`src/rtl/aes128_subbytes_seq.sv`:
```
// aes128_subbytes_seq
// Runs the AES SubBytes step on a 128-bit state one byte at a time. The
// S-box itself is an external datapath with a fixed pipeline depth.
//
// Ports
//   in_clock          clock, all state updates on the rising edge
//   in_reset          synchronous active-high reset
//   in_state_valid    upstream offers a state
//   out_state_ready   block can accept a state (IDLE only)
//   in_state          state to substitute, byte i = bits [8i+7:8i]
//   out_sbox_byte     byte issued to the S-box datapath (0x00 when idle)
//   out_sbox_valid    out_sbox_byte is a live issue this cycle
//   in_sbox_byte      S-box result, LATENCY cycles after its issue
//   out_result        substituted state
//   out_result_valid  out_result is complete
//   in_result_ready   downstream takes the result
//   out_busy          high whenever the FSM is not in IDLE
//
// state | meaning
// IDLE  | waiting for a state, out_state_ready high
// ISSUE | driving one latched byte per cycle into the S-box, byte 0 first
// DRAIN | all bytes issued, waiting for the last S-box result
// DONE  | out_result complete and held until in_result_ready

module aes128_subbytes_seq #(
  parameter int LATENCY = 3
) (
  input  logic         in_clock,
  input  logic         in_reset,
  input  logic         in_state_valid,
  output logic         out_state_ready,
  input  logic [127:0] in_state,
  output logic [7:0]   out_sbox_byte,
  output logic         out_sbox_valid,
  input  logic [7:0]   in_sbox_byte,
  output logic [127:0] out_result,
  output logic         out_result_valid,
  input  logic         in_result_ready,
  output logic         out_busy
);

  typedef enum logic [1:0] {IDLE, ISSUE, DRAIN, DONE} state_e;

  state_e             state_q, state_d;
  logic [127:0]       latch_q, latch_d;
  logic [127:0]       result_q, result_d;
  logic [3:0]         issue_cnt_q, issue_cnt_d;
  logic [3:0]         cap_cnt_q, cap_cnt_d;
  logic [LATENCY-1:0] vld_q, vld_d;
  logic               tap;

  // The valid shift register mirrors the external pipeline, so its last
  // stage marks exactly the cycles where in_sbox_byte belongs to us.
  // Clearing it on reset is what keeps results of abandoned issues out.
  assign tap        = vld_q[LATENCY-1];
  assign out_result = result_q;

  always_comb begin
    state_d          = state_q;
    latch_d          = latch_q;
    result_d         = result_q;
    issue_cnt_d      = issue_cnt_q;
    cap_cnt_d        = cap_cnt_q;
    out_state_ready  = 1'b0;
    out_sbox_valid   = 1'b0;
    out_sbox_byte    = 8'h00;
    out_result_valid = 1'b0;
    out_busy         = (state_q != IDLE);

    if (tap) begin
      result_d[{cap_cnt_q, 3'b000} +: 8] = in_sbox_byte;
      if (cap_cnt_q != 4'hf) begin
        cap_cnt_d = cap_cnt_q + 4'd1;
      end
    end

    case (state_q)
      IDLE: begin
        out_state_ready = 1'b1;
        if (in_state_valid) begin
          latch_d     = in_state;
          issue_cnt_d = 4'd0;
          cap_cnt_d   = 4'd0;
          state_d     = ISSUE;
        end
      end
      ISSUE: begin
        out_sbox_valid = 1'b1;
        out_sbox_byte  = latch_q[{issue_cnt_q, 3'b000} +: 8];
        if (issue_cnt_q == 4'hf) begin
          state_d = DRAIN;
        end else begin
          issue_cnt_d = issue_cnt_q + 4'd1;
        end
      end
      DRAIN: begin
        if (tap && (cap_cnt_q == 4'hf)) begin
          state_d = DONE;
        end
      end
      DONE: begin
        out_result_valid = 1'b1;
        if (in_result_ready) begin
          state_d = IDLE;
        end
      end
      default: state_d = IDLE;
    endcase

    vld_d[0] = out_sbox_valid;
    for (int i = 1; i < LATENCY; i++) begin
      vld_d[i] = vld_q[i-1];
    end
  end

  always_ff @(posedge in_clock) begin
    if (in_reset) begin
      state_q     <= IDLE;
      latch_q     <= '0;
      result_q    <= '0;
      issue_cnt_q <= '0;
      cap_cnt_q   <= '0;
      vld_q       <= '0;
    end else begin
      state_q     <= state_d;
      latch_q     <= latch_d;
      result_q    <= result_d;
      issue_cnt_q <= issue_cnt_d;
      cap_cnt_q   <= cap_cnt_d;
      vld_q       <= vld_d;
    end
  end

endmodule
```
`config.mk`:
```
export PLATFORM = asap7
export DESIGN_NAME = aes128_subbytes_seq
export DESIGN_NICKNAME = d
export VERILOG_FILES = /design/src/rtl/aes128_subbytes_seq.sv
export SDC_FILE = /design/constraint.sdc
export NUM_CORES = 1
export LEC_CHECK = 0
export ABC_AREA = 0
export BUFFER_PORTS_ARGS = -buffer_cell BUFx4_ASAP7_75t_R
export CAP_MARGIN = 10
export CORE_UTILIZATION = 60
export CORNER = BC
export DETAILED_ROUTE_END_ITERATION = 12
export PLACE_DENSITY = 0.95
export SLEW_MARGIN = 20
export SYNTH_ARGS = -nofsm -noshare
export SYNTH_HDL_FRONTEND = slang
export SYNTH_SLANG_ARGS = --single-unit
export TNS_END_PERCENT = 30
```
`constraint.sdc`:
```
# times in ps, capacitances in fF
create_clock -name in_clock -period 500 [get_ports in_clock]
set_input_delay 25 -clock in_clock [delete_from_list [all_inputs] [get_ports in_clock]]
set_output_delay 25 -clock in_clock [all_outputs]
set_load 1 [all_outputs]
```
======== Yosys cells after proc, flatten, opt, wreduce, memory -nomap -nowiden ========
Index checks and enable logic that the tools add are counted.
W data, S select, Z words.
operators by class
  multipliers ............................. 0
  multiplexer cells ....................... 17
  bitwise operators ....................... 0
  add/sub/neg operators ................... 3
  equal/unequal tests ..................... 11
  reductions and logical operators ........ 7
  shifts and indexed selects .............. 3
  div/mod/pow operators ................... 0
  magnitude comparators ................... 0
operator list
  cell                       number
  $bwmux W128                1
  $shift A8 B9 Y128 const A  1
  $shiftx A128 B8 Y8         1
  $shiftx A8 B9 Y128         1
  $mux W4                    6
  $ne A2 B2 Y1 const B       5
  $neg A7 Y9                 1
  $add A4 B1 Y4 const B      2
  $eq A4 B4 Y1 const B       2
  $mux W2                    4
  $mux W8                    1
  $pmux W2 S4                1
  $pmux W4 S2                1
  $eq A2 B2 Y1 const B       2
  $ne A4 B4 Y1 const B       1
  $reduce_and A4 Y1          1
  $reduce_bool A2 Y1         2
  $mux W1                    3
  $reduce_and A3 Y1          1
  $eq A2 B1 Y1 const B       1
  $logic_not A2 Y1           1
  $reduce_and A2 Y1          1
  $logic_and A1 B1 Y1        1
word-level totals
  logic and storage cells ................. 47
  input port bits ......................... 140
  latch bits .............................. 0
  memory bits (writable) .................. 0
  memories kept ........................... 0
  output and inout port bits .............. 140
  register bits ........................... 269
  bits in read-only memories .............. 0

======== Longest topological paths before layout ========
Gate-level depths: netlist of run 1.
  depth after elaboration ................. 5
  mapped depth ............................ 9
  gate-level depth less buffers ........... 6

======== Least setup slack after synthesis of run 1 ========
Ideal clock, no wire load.
  path kind ............................... reg2reg
  start ................................... reg cap_cnt_q[0]
  end ..................................... reg result_q[78] (netlist: out_result[78])
  setup time .............................. 15.2 ps
  data required time ...................... 484.8 ps
  clock period less this slack ............ 191.1 ps
  path buffers ............................ 4
  data arrival time ....................... 175.9 ps
  setup slack ............................. 308.9 ps
  cell stages (with the launch flop) ...... 10
  cell sequence ........................... DFFHQNx1 -> BUFx6f -> INVx4 -> NAND2x1 -> BUFx3 -> OR4x1 -> BUFx3 -> BUFx6f -> NAND2x1 -> OA211x2
on the way
  word-level cells in the longest chain between the ends .. 3
  elaborated cells between the ends (all ways) .. 4
  those cells by class .................... add/sub: 1; shift: 2; mux: 1
ends and longest elaborated chain
  item                                                            RTL line  RTL
  start, declared                                                 48        logic [3:0] cap_cnt_q, cap_cnt_d;
  start signal, assigned                                          129       cap_cnt_q <= cap_cnt_d;
  $neg A7 Y9 (*)                                                  71        result_d[{cap_cnt_q, 3'b000} +: 8] = in_sbox_byte;
  $shiftx A8 B9 Y128 / $shift A8 B9 Y128 (equally long branches)  71
  $bwmux W128 (*)                                                 71
  end signal, assigned                                            127       result_q <= result_d;
  end, declared                                                   46        logic [127:0] result_q, result_d;
Every way passes the cells marked *; elsewhere a longest branch is shown, timed or not.
A chain may end at the register's enable or synchronous reset.

======== Worst setup path in the final report of run 1 ========
  start ................................... reg state_q[1]
  end ..................................... reg latch_q[108]
on the way
  word-level cells in the longest chain between the ends .. 2
ends and longest elaborated chain
  item                                RTL line  RTL
  start, declared                     44        state_e state_q, state_d;
  start signal, assigned              125       state_q <= state_d;
  $logic_not A2 Y1                    77        case (state_q)
  $reduce_and A2 Y1 (no source line)  n/a
  end signal, assigned                126       latch_q <= latch_d;
  end, declared                       45        logic [127:0] latch_q, latch_d;
Every way passes these cells.

==> results of run 1 <==
-- layout by cell type (no fill, tap or decap), drive strengths merged, types with 12 or more instances in the layout --
cell type,Yosys,final
AND3,12,12
OA21,13,13
AND2,74,74
BUF,124,749
DFFHQN,269,269
INV,153,153
AOI21,17,17
NOR2,18,18
OA211,234,234
NAND2,234,234
AO21,100,100
OR3,36,36
-- per-stage QoR --
| stage | setup slack [ps] | hold slack (ps) | instance area [µm²] | utilization [%] |
|---|---|---|---|---|
| final | 59.7 | 1.34 | 235 | 82.4 |
| after global routing | 132 | 0.468 | 235 | 82.4 |
| after CTS | 158 | -24.6 | 229 | 80.4 |
| after detailed placement | 228 | 33.3 | 197 | 69.3 |
| after global placement | 227 | 33.0 | 197 | 69.2 |
| after floorplan | 309 | 32.8 | 175 | - |
-- worst reg2reg max path, stage by stage, from the launching register on --
cell and delay (ps):
DFFHQNx1 66, NAND2x2 15, INVx4 9, NAND2x2 33
BUFx24 43, OA211x2 248, BUFx2 18
-- timing repair --
item | CTS | global route
endpoints found under the hold margin | 239 | 135
setup buffers | 0 | 0
hold buffers | 336 | 79
-- worst paths after layout --
| kind | to | slack, ps |
|---|---|---|
| max | latch_q[108] | 60 |
| min | out_result[104] | 1 |
| max reg2reg | latch_q[108] | 60 |
| min reg2reg | vld_q[2] | 31 |
-- registers in the layout (all words and copies together), names as in the netlist --
register	count
cap_cnt_q	4
issue_cnt_q	4
latch_q	128
out_result	128
state_q	2
vld_q	3
-- power groups by stage --
stage | clock network (mW) | logic, mW | registers [mW]
global route | 0.665 | 0.343 | 0.881
finish | 0.648 | 0.350 | 0.880
CTS | 0.633 | 0.300 | 0.876
floorplan | 0 | 0.181 | 0.896
detailed placement | 0 | 0.233 | 0.900
global placement | 0 | 0.232 | 0.899
-- final cells by class --
cell class	count	area, µm²
Clock buffer	50	7.20
Timing Repair Buffer	699	59.8
Inverter	153	6.85
Sequential cell	269	78.4
Fill cell	988	50.0
Tap cell	124	3.62
Multi-Input combinational cell	788	78.8
-- cell families after synthesis --
group	Yosys count	share of synthesized area, %
compound gates	397	25.3
xor+xnor	1	0.0918
buf+inv	277	10.0
flops	269	44.9
simple gates	390	19.7
-- per-layer routing --
layer	vias up	GRT usage (%)
M7	-	0
M6	0	0
M5	2	5.81
M4	337	4.76
M3	1799	34.0
M2	8049	33.5
M1	5710	-
==> impl_metrics.ini, run 1 <==
[run_status]
status = complete, but fails checks
failed_checks = max-slew violations

[route]
wl_m3_um = 2730
m4_length_um = 866
vias = 15897
via_per_inst = 7.63
totalWireLength_um = 5510
antenna_left = 0
m2_length_um = 1550
drc_errors = 0
first_pass_iters = 5
wl_per_cell_um = 2.65
drtIter0Drc = 679

[pwr]
power_density_nw_per_um2 = 8000
switchingPower_uw = 459
pwr-share-clk_pct = 34.5
p_leak_nw = 155
p_sw_share_pct = 24.5
peakVddDrop_v = 0.00322
finalPower_mw = 1.88
seq_power_share_pct = 46.9
p_int_mw = 1.42
combPwrFrac_pct = 18.6

[layout]
antennaDiodeCount = 0
syn2layout_area_growth_pct = 34.3
stdcell_count = 2083
nets = 2081
drive_gt1_share_pct = 55.9

[timing]
hold_violations = 0
worst_pin_slew_ps = 502
skew_ps = 6.22
setup_viol = 0
min_period_ps = 440
finalCritPeriodShare_pct = 88.1
maxSlewViolCount = 156
fmax_mhz = 2270
fin_tns_setup_ps = 0
rsz0062_at_grt = no
max_slew_margin_pct = -57.0

[floorplanning]
num_io_pins = 280
die_x_um = 19.1
die_h_um = 19.1
initial_core_util_pct = 61.4
core_um2 = 285
fp.dieArea_um2 = 364
rows = 62

[grt]
grt_first_pass_wirelength_um = 7530
grt_max_degree = 191
grt_pass1_vias = 14079
grt_use_total_pct = 16.0
overflow = 0

[cts]
h-tree-depth = 1
clock-sinks = 269
numCtsBuffers = 30
cts-resized-gates = 0
cts-root-buf = BUFx4
cts_tree = done
clk_latency_ps = 76
clk_path_buf_depth = 3
clk_pin_slew_ps = 13

[critical_path]
crit_start = state_q[1]
r2r_start = state_q[1]
cp_num_buf_inv = 3
crit_chain = NAND2x2 > INVx4 > NAND2x2 > BUFx24 > OA211x2 > BUFx2
startpoint_type = flip-flop
worstPathArrival_ps = 508
reg2reg_depth = 6
crit_path_max_fanout = 190
crit_path_end_kind = flip-flop
crit_path_frequent_cell = NAND2x2
critical_path_class = reg -> reg
worstPathRequired_ps = 568
cpLargestDelayFamily = compound AO/OA/AOI/OAI gates
slowest_delay_ps = 89
cp_slowest_cell = OA211x2
crit_cells = 6

[place]
gp_congestion = 0.571
post-place-cells = 1618
hpwl_um = 2730
portBuffers = 279

[run]
maxCapViolations = 0

[logic_synthesis]
synth_common_cells = DFFHQNx1, OA211x2, NAND2x1
syn_area_um2 = 175
synthArstFlopShare_pct = 0
synth.top_cell.area_share_pct = 44.9
yosys.cell_count.top_type = DFFHQNx1
ys_ff_latch = 269
synth_area_leaders = DFFHQNx1, OA211x2, NAND2x1, AO21x1, INVx1
ys_types = 28
syn_nets = 1474
synth_area_leader_cell = DFFHQNx1
syn_area_per_cell_um2 = 0.131
ys_warn_count = 1
synth_cells = 1334
synthFlopType = DFFHQNx1
ys_seq_area_share_pct = 44.9

[min_path]
whs_path_depth = 5
holdCritPathClass = in -> reg
min-delay-start = in_sbox_byte[0]
No activity file was read; power rests on OpenSTA's default activity.
==> run 2: changes to the inputs <==
--- a/config.mk
+++ b/config.mk
@@ -5,10 +5,10 @@
 export SDC_FILE = /design/constraint.sdc
 export NUM_CORES = 1
 export LEC_CHECK = 0
-export ABC_AREA = 0
+export ABC_AREA = 1
 export BUFFER_PORTS_ARGS = -buffer_cell BUFx4_ASAP7_75t_R
 export CAP_MARGIN = 10
-export CORE_UTILIZATION = 60
+export CORE_UTILIZATION = 61
 export CORNER = BC
 export DETAILED_ROUTE_END_ITERATION = 12
 export PLACE_DENSITY = 0.95
==> run 2 against run 1 <==
The flow now finishes without violations. Maximum frequency rose by 0.58%. Clock skew fell by 0.28 ps. Setup slack improved by 2.6 ps. Synthesized cell count rose by 12%. Non-clock buffer count fell by 1. Die area rose by 6.6%.
==> impl_metrics.ini, run 2 <==
[logic_synthesis]
ys_warn_count = 1
synth_common_cells = DFFHQNx1, NOR2x1, NAND2x1
synthFlopType = DFFHQNx1
synth_area_leader_cell = DFFHQNx1
syn_nets = 1628
synthArstFlopShare_pct = 0
syn_area_per_cell_um2 = 0.128
syn_area_um2 = 191
yosys.cell_count.top_type = DFFHQNx1
synth_area_leaders = DFFHQNx1, OA211x2, NOR2x1, NAND2x1, OAI21x1
synth_simple_gate_area_share_pct = 23.1
synth_cells = 1488
synth_xor_area_share_pct = 0.0840
ys_types = 30
synth.top_cell.area_share_pct = 41.1
ys_seq_area_share_pct = 41.1
synth_comb_area_leader = compound AO/OA/AOI/OAI gates
ys_ff_latch = 269
synth_fa_ha_area_share_pct = 0
synth_compound_area_share_pct = 26.9

[critical_path]
worstPathArrival_ps = 413
r2r_start = cap_cnt_q[2]
reg2reg_depth = 6
worstPathRequired_ps = 475
cp_slowest_cell = INVx2
crit_start = issue_cnt_q[0]
critical_path_class = reg -> out
rrSetupSlack_ps = 166
crit_chain = INVx2 > BUFx6f > NOR2x1 > OAI21x1 > AOI21x1 > OAI21x1 > AOI21x1 > BUFx4
startpoint_type = flip-flop
crit_path_end_kind = output port
reg2reg_to = out_result[59]
crit_path_max_fanout = 39
slowest_delay_ps = 92

[timing]
min_period_ps = 438
max_slew_margin_pct = 37.7
skew_ps = 5.93
worst_pin_slew_ps = 200
rsz0062_at_grt = no
fmax_mhz = 2280
final.setup.worst_slack_ps = 62.3
fin_tns_setup_ps = 0
maxSlewViolCount = 0
hold_violations = 0
setup_viol = 0
finalCritPeriodShare_pct = 87.5

[route]
drc_errors = 0
totalWireLength_um = 5850
wl_m3_um = 3020
drtIter0Drc = 473
antenna_left = 0
m2_length_um = 1660
vias = 17051
m4_length_um = 807
first_pass_iters = 4
via_per_inst = 7.57
wl_per_cell_um = 2.59

[cts]
cts-root-buf = BUFx4
numCtsBuffers = 31
clk_pin_slew_ps = 13
clk_path_buf_depth = 3
clock-sinks = 269
clk_latency_ps = 77
cts_tree = done
h-tree-depth = 1

[floorplanning]
fp.dieArea_um2 = 388
initial_core_util_pct = 61.6
die_x_um = 19.7
num_io_pins = 280
core_um2 = 310
die_h_um = 19.7
rows = 65

[layout]
design_area_um2 = 253
drive_gt1_share_pct = 47.0
nets = 2243
multi_input_area_um2 = 95.5
layout_commonest_cell = BUFx2
antennaDiodeCount = 0
stdcell_count = 2253
layout_common_cells = BUFx2, BUFx4, DFFHQNx1
ff_latch_area_um2 = 78.5
num-fill-cells = 1064
syn2layout_area_growth_pct = 32.4
post-route-util_pct = 81.6

[place]
dp_slack_ps = 170
portBuffers = 279
post-place-cells = 1789
hpwl_um = 3170
gp_congestion = 0.590
place_area_um2 = 215

[min_path]
holdCritPathClass = in -> reg
hold_end = state_q[1]
min-delay-start = in_result_ready
whs_path_depth = 7

[pwr]
p_leak_nw = 160
peakVddDrop_v = 0.00639
power_density_nw_per_um2 = 11500

[grt]
grt_first_pass_wirelength_um = 8350
overflow = 0
grt_pass1_vias = 15590
grt_use_total_pct = 16.9
grt_max_degree = 102

[run]
maxCapViolations = 0

[run_status]
status = finished, final reports clean
[run 2: worst max path at each step]
stage                       endpoint  cells after the start
floorplan           out_sbox_byte[0]                      8
global placement    out_sbox_byte[0]                      8
detailed placement  out_sbox_byte[5]                      8
CTS                 out_sbox_byte[5]                      8
global route        out_sbox_byte[2]                      8
finish              out_sbox_byte[1]                      8
[run 2: cells by family after synthesis]
kind of cell | count (synthesis)
DFF | 269
xor gates and xnor gates | 1
AOI/OAI and AO/OA | 448
buffers and inverters | 286
and+or+nand+nor | 484
[run 2: timing repair]
| item | CTS | global route |
|---|---|---|
| hold endpoints to repair | 223 | 72 |
| gates resized for setup | 0 | 0 |
| setup buffers | 0 | 0 |
| hold buffers | 371 | 40 |
[run 2: per-layer routing]
layer / vias to the layer above / part of all wire, % / track usage, %
M1: 6122 / - / -
M2: 8902 / 28 / 33.6
M3: 1682 / 52 / 36.8
M4: 343 / 14 / 5.73
M5: 2 / 6.1 / 5.78
M6: 0 / 0 / 0
M7: - / 0 / 0
[run 2: metrics by stage]
stage               hold WS (ps)  total power [mW]
global route               0.748              2.95
CTS                        -26.1              2.79
floorplan                   30.6              1.88
detailed placement          33.3              1.99
global placement            33.2              1.98
finish                      3.15              2.91
[run 2: worst max-delay path, delay by kind of cell, from the launching register on]
family / cells / cell delay, ps
flip-flops: 1 / 77
buffers and inverters: 3 / 159
AO/OA/AOI/OAI: 4 / 52
AND/OR/NAND/NOR: 1 / 17
[run 2: final cells by class]
| type | instances | share of cell area (%) |
|---|---|---|
| flip-flops and latches | 269 | 31.0 |
| inverters | 170 | 3.06 |
| well taps | 130 | 1.50 |
| clock buffers | 52 | 3.08 |
| clock inverters | 1 | 0.0288 |
| repair buffers | 698 | 23.5 |
| multi-input cells | 933 | 37.8 |
[run 2: power by group]
| group | internal, mW | total, mW | switching, mW | leakage [nW] |
|---|---|---|---|---|
| Sequential | 1.03 | 1.18 | 0.141 | 43.9 |
| Clock | 0.385 | 0.693 | 0.308 | 6.57 |
| Combinational | 0.502 | 1.04 | 0.537 | 110 |
==> run 3: changes to the inputs <==
--- a/config.mk
+++ b/config.mk
@@ -8,10 +8,10 @@
 export ABC_AREA = 1
 export BUFFER_PORTS_ARGS = -buffer_cell BUFx4_ASAP7_75t_R
 export CAP_MARGIN = 10
-export CORE_UTILIZATION = 61
+export CORE_UTILIZATION = 51
 export CORNER = BC
 export DETAILED_ROUTE_END_ITERATION = 12
-export PLACE_DENSITY = 0.95
+export PLACE_DENSITY = 0.88
 export SLEW_MARGIN = 20
 export SYNTH_ARGS = -nofsm -noshare
 export SYNTH_HDL_FRONTEND = slang
==> constraint.sdc (replaced) <==
# times in ps, capacitances in fF
create_clock -name in_clock -period 400 [get_ports in_clock]
set_input_delay 20 -clock in_clock [delete_from_list [all_inputs] [get_ports in_clock]]
set_output_delay 20 -clock in_clock [all_outputs]
set_load 1 [all_outputs]
==> run 3 against run 2 <==
Non-clock buffer count rose by 93. Worst hold slack barely moved. Sequential share of layout area fell by 0.85 points. Final cell count rose by 4.8%. Critical endpoint is now out_sbox_byte[5]. Clock power rose by 20%.
==> impl_metrics.ini, run 3 (same netlist as run 2, synthesis figures left out) <==
[layout]
layout_commonest_cell = BUFx2
antennaDiodeCount = 0
syn2layout_area_growth_pct = 36.2
nets = 2336
drive_gt1_share_pct = 49.3
stdcell_count = 2361
layout_common_cells = BUFx2, BUFx4, DFFHQNx1
design_area_um2 = 260

[grt]
grt_use_total_pct = 13.7
grt_max_degree = 115
grt_pass1_vias = 15297
grt_first_pass_wirelength_um = 8070
overflow = 0

[critical_path]
critical_path_class = reg -> out
crit_path_end_kind = output port
r2r_start = state_q[1]
crit_start = issue_cnt_q[0]
startpoint_type = flip-flop
crit_path_max_fanout = 49
worstPathArrival_ps = 335
worstPathRequired_ps = 380

[route]
m4_length_um = 736
highest_layer = M6
totalWireLength_um = 5740
first_pass_iters = 4
wl_m3_um = 2960
via_per_inst = 7.22
wl_per_cell_um = 2.43
vias = 17038
m2_length_um = 1740
drtIter0Drc = 404
antenna_left = 0
drc_errors = 0

[run_status]
status = finished, final reports clean

[min_path]
holdCritPathClass = in -> reg
min-delay-start = in_state[47]

[timing]
worst_pin_slew_ps = 178
whs_ps = 3.15
fin_tns_setup_ps = 0
maxSlewViolCount = 0
setup_viol = 0
max_slew_margin_pct = 44.5
skew_ps = 6.43
fmax_mhz = 2820
finalCritPeriodShare_pct = 88.7
hold_violations = 0
rsz0062_at_grt = no
min_period_ps = 355

[floorplanning]
num_io_pins = 280
fp.dieArea_um2 = 456
die_h_um = 21.3
initial_core_util_pct = 51.7
rows = 71
die_x_um = 21.3
core_um2 = 370

[pwr]
peakVddDrop_v = 0.00652
p_leak_nw = 165
power_density_nw_per_um2 = 13900

[cts]
cts-root-buf = BUFx4
numCtsBuffers = 31
clk_pin_slew_ps = 14
cts_tree = done
clk_path_buf_depth = 3
clock-sinks = 269
cts_setup_buffers = 0
clk_latency_ps = 80
h-tree-depth = 1

[place]
portBuffers = 279
hpwl_um = 3210
place_area_um2 = 216
gp_congestion = 0.596
post-place-cells = 1806

[run]
maxCapViolations = 0
-- run 3: changes by cell type in the layout (fill, tap and decap cells not counted), sizes merged --
cell,delta
BUF,+95
INV,+1
-- run 3: per-stage QoR --
stage	total power, mW	worst slack (ps)	utilization, %
after floorplan	2.35	217	-
after global placement	2.48	148	58.4
after detailed placement	2.49	146	58.4
after CTS	3.47	64.3	67.9
after global routing	3.67	36.9	70.3
final	3.60	45.1	70.3
-- run 3: final cells by class --
type                    instances  area [µm²]
fillers                      1384         110
multi-input cells             933        95.5
flip-flops and latches        269        78.5
repair buffers                791        66.5
inverters                     170        7.73
clock buffers                  54        7.39
well taps                     142        4.14
clock inverters                 2       0.219
-- run 3: repair_timing --
action,CTS,global route
hold buffers,373,126
endpoints found under the hold margin,242,148
gates resized for setup,0,0
-- run 3: power breakdown --
part           leakage (nW)  switching [mW]  internal, mW
logic                   115           0.681         0.644
registers              43.9           0.150          1.29
clock network          6.20           0.385         0.449
-- run 3: final timing paths --
check	end	slack, ps	cells past startpoint
setup / recovery	out_sbox_byte[5]	45	8
hold / removal	latch_q[47]	3	5
setup reg to reg	latch_q[51]	91	6
hold reg to reg	vld_q[2]	31	1
-- run 3: critical path, stage by stage (launching register included) --
cell and delay (ps):
DFFHQNx2 46, INVx2 35, BUFx6f 35, NOR2x1 22, OAI21x1 15, AOI21x1 15
OAI21x1 14, AOI21x1 11, BUFx4 25
-- run 3: routing by layer --
metal | up-vias | global-route usage [%]
M6 | 0 | 0
M3 | 1505 | 29.5
M2 | 8925 | 28.4
M7 | - | 0
M5 | 4 | 4.00
M4 | 293 | 4.49
M1 | 6311 | -
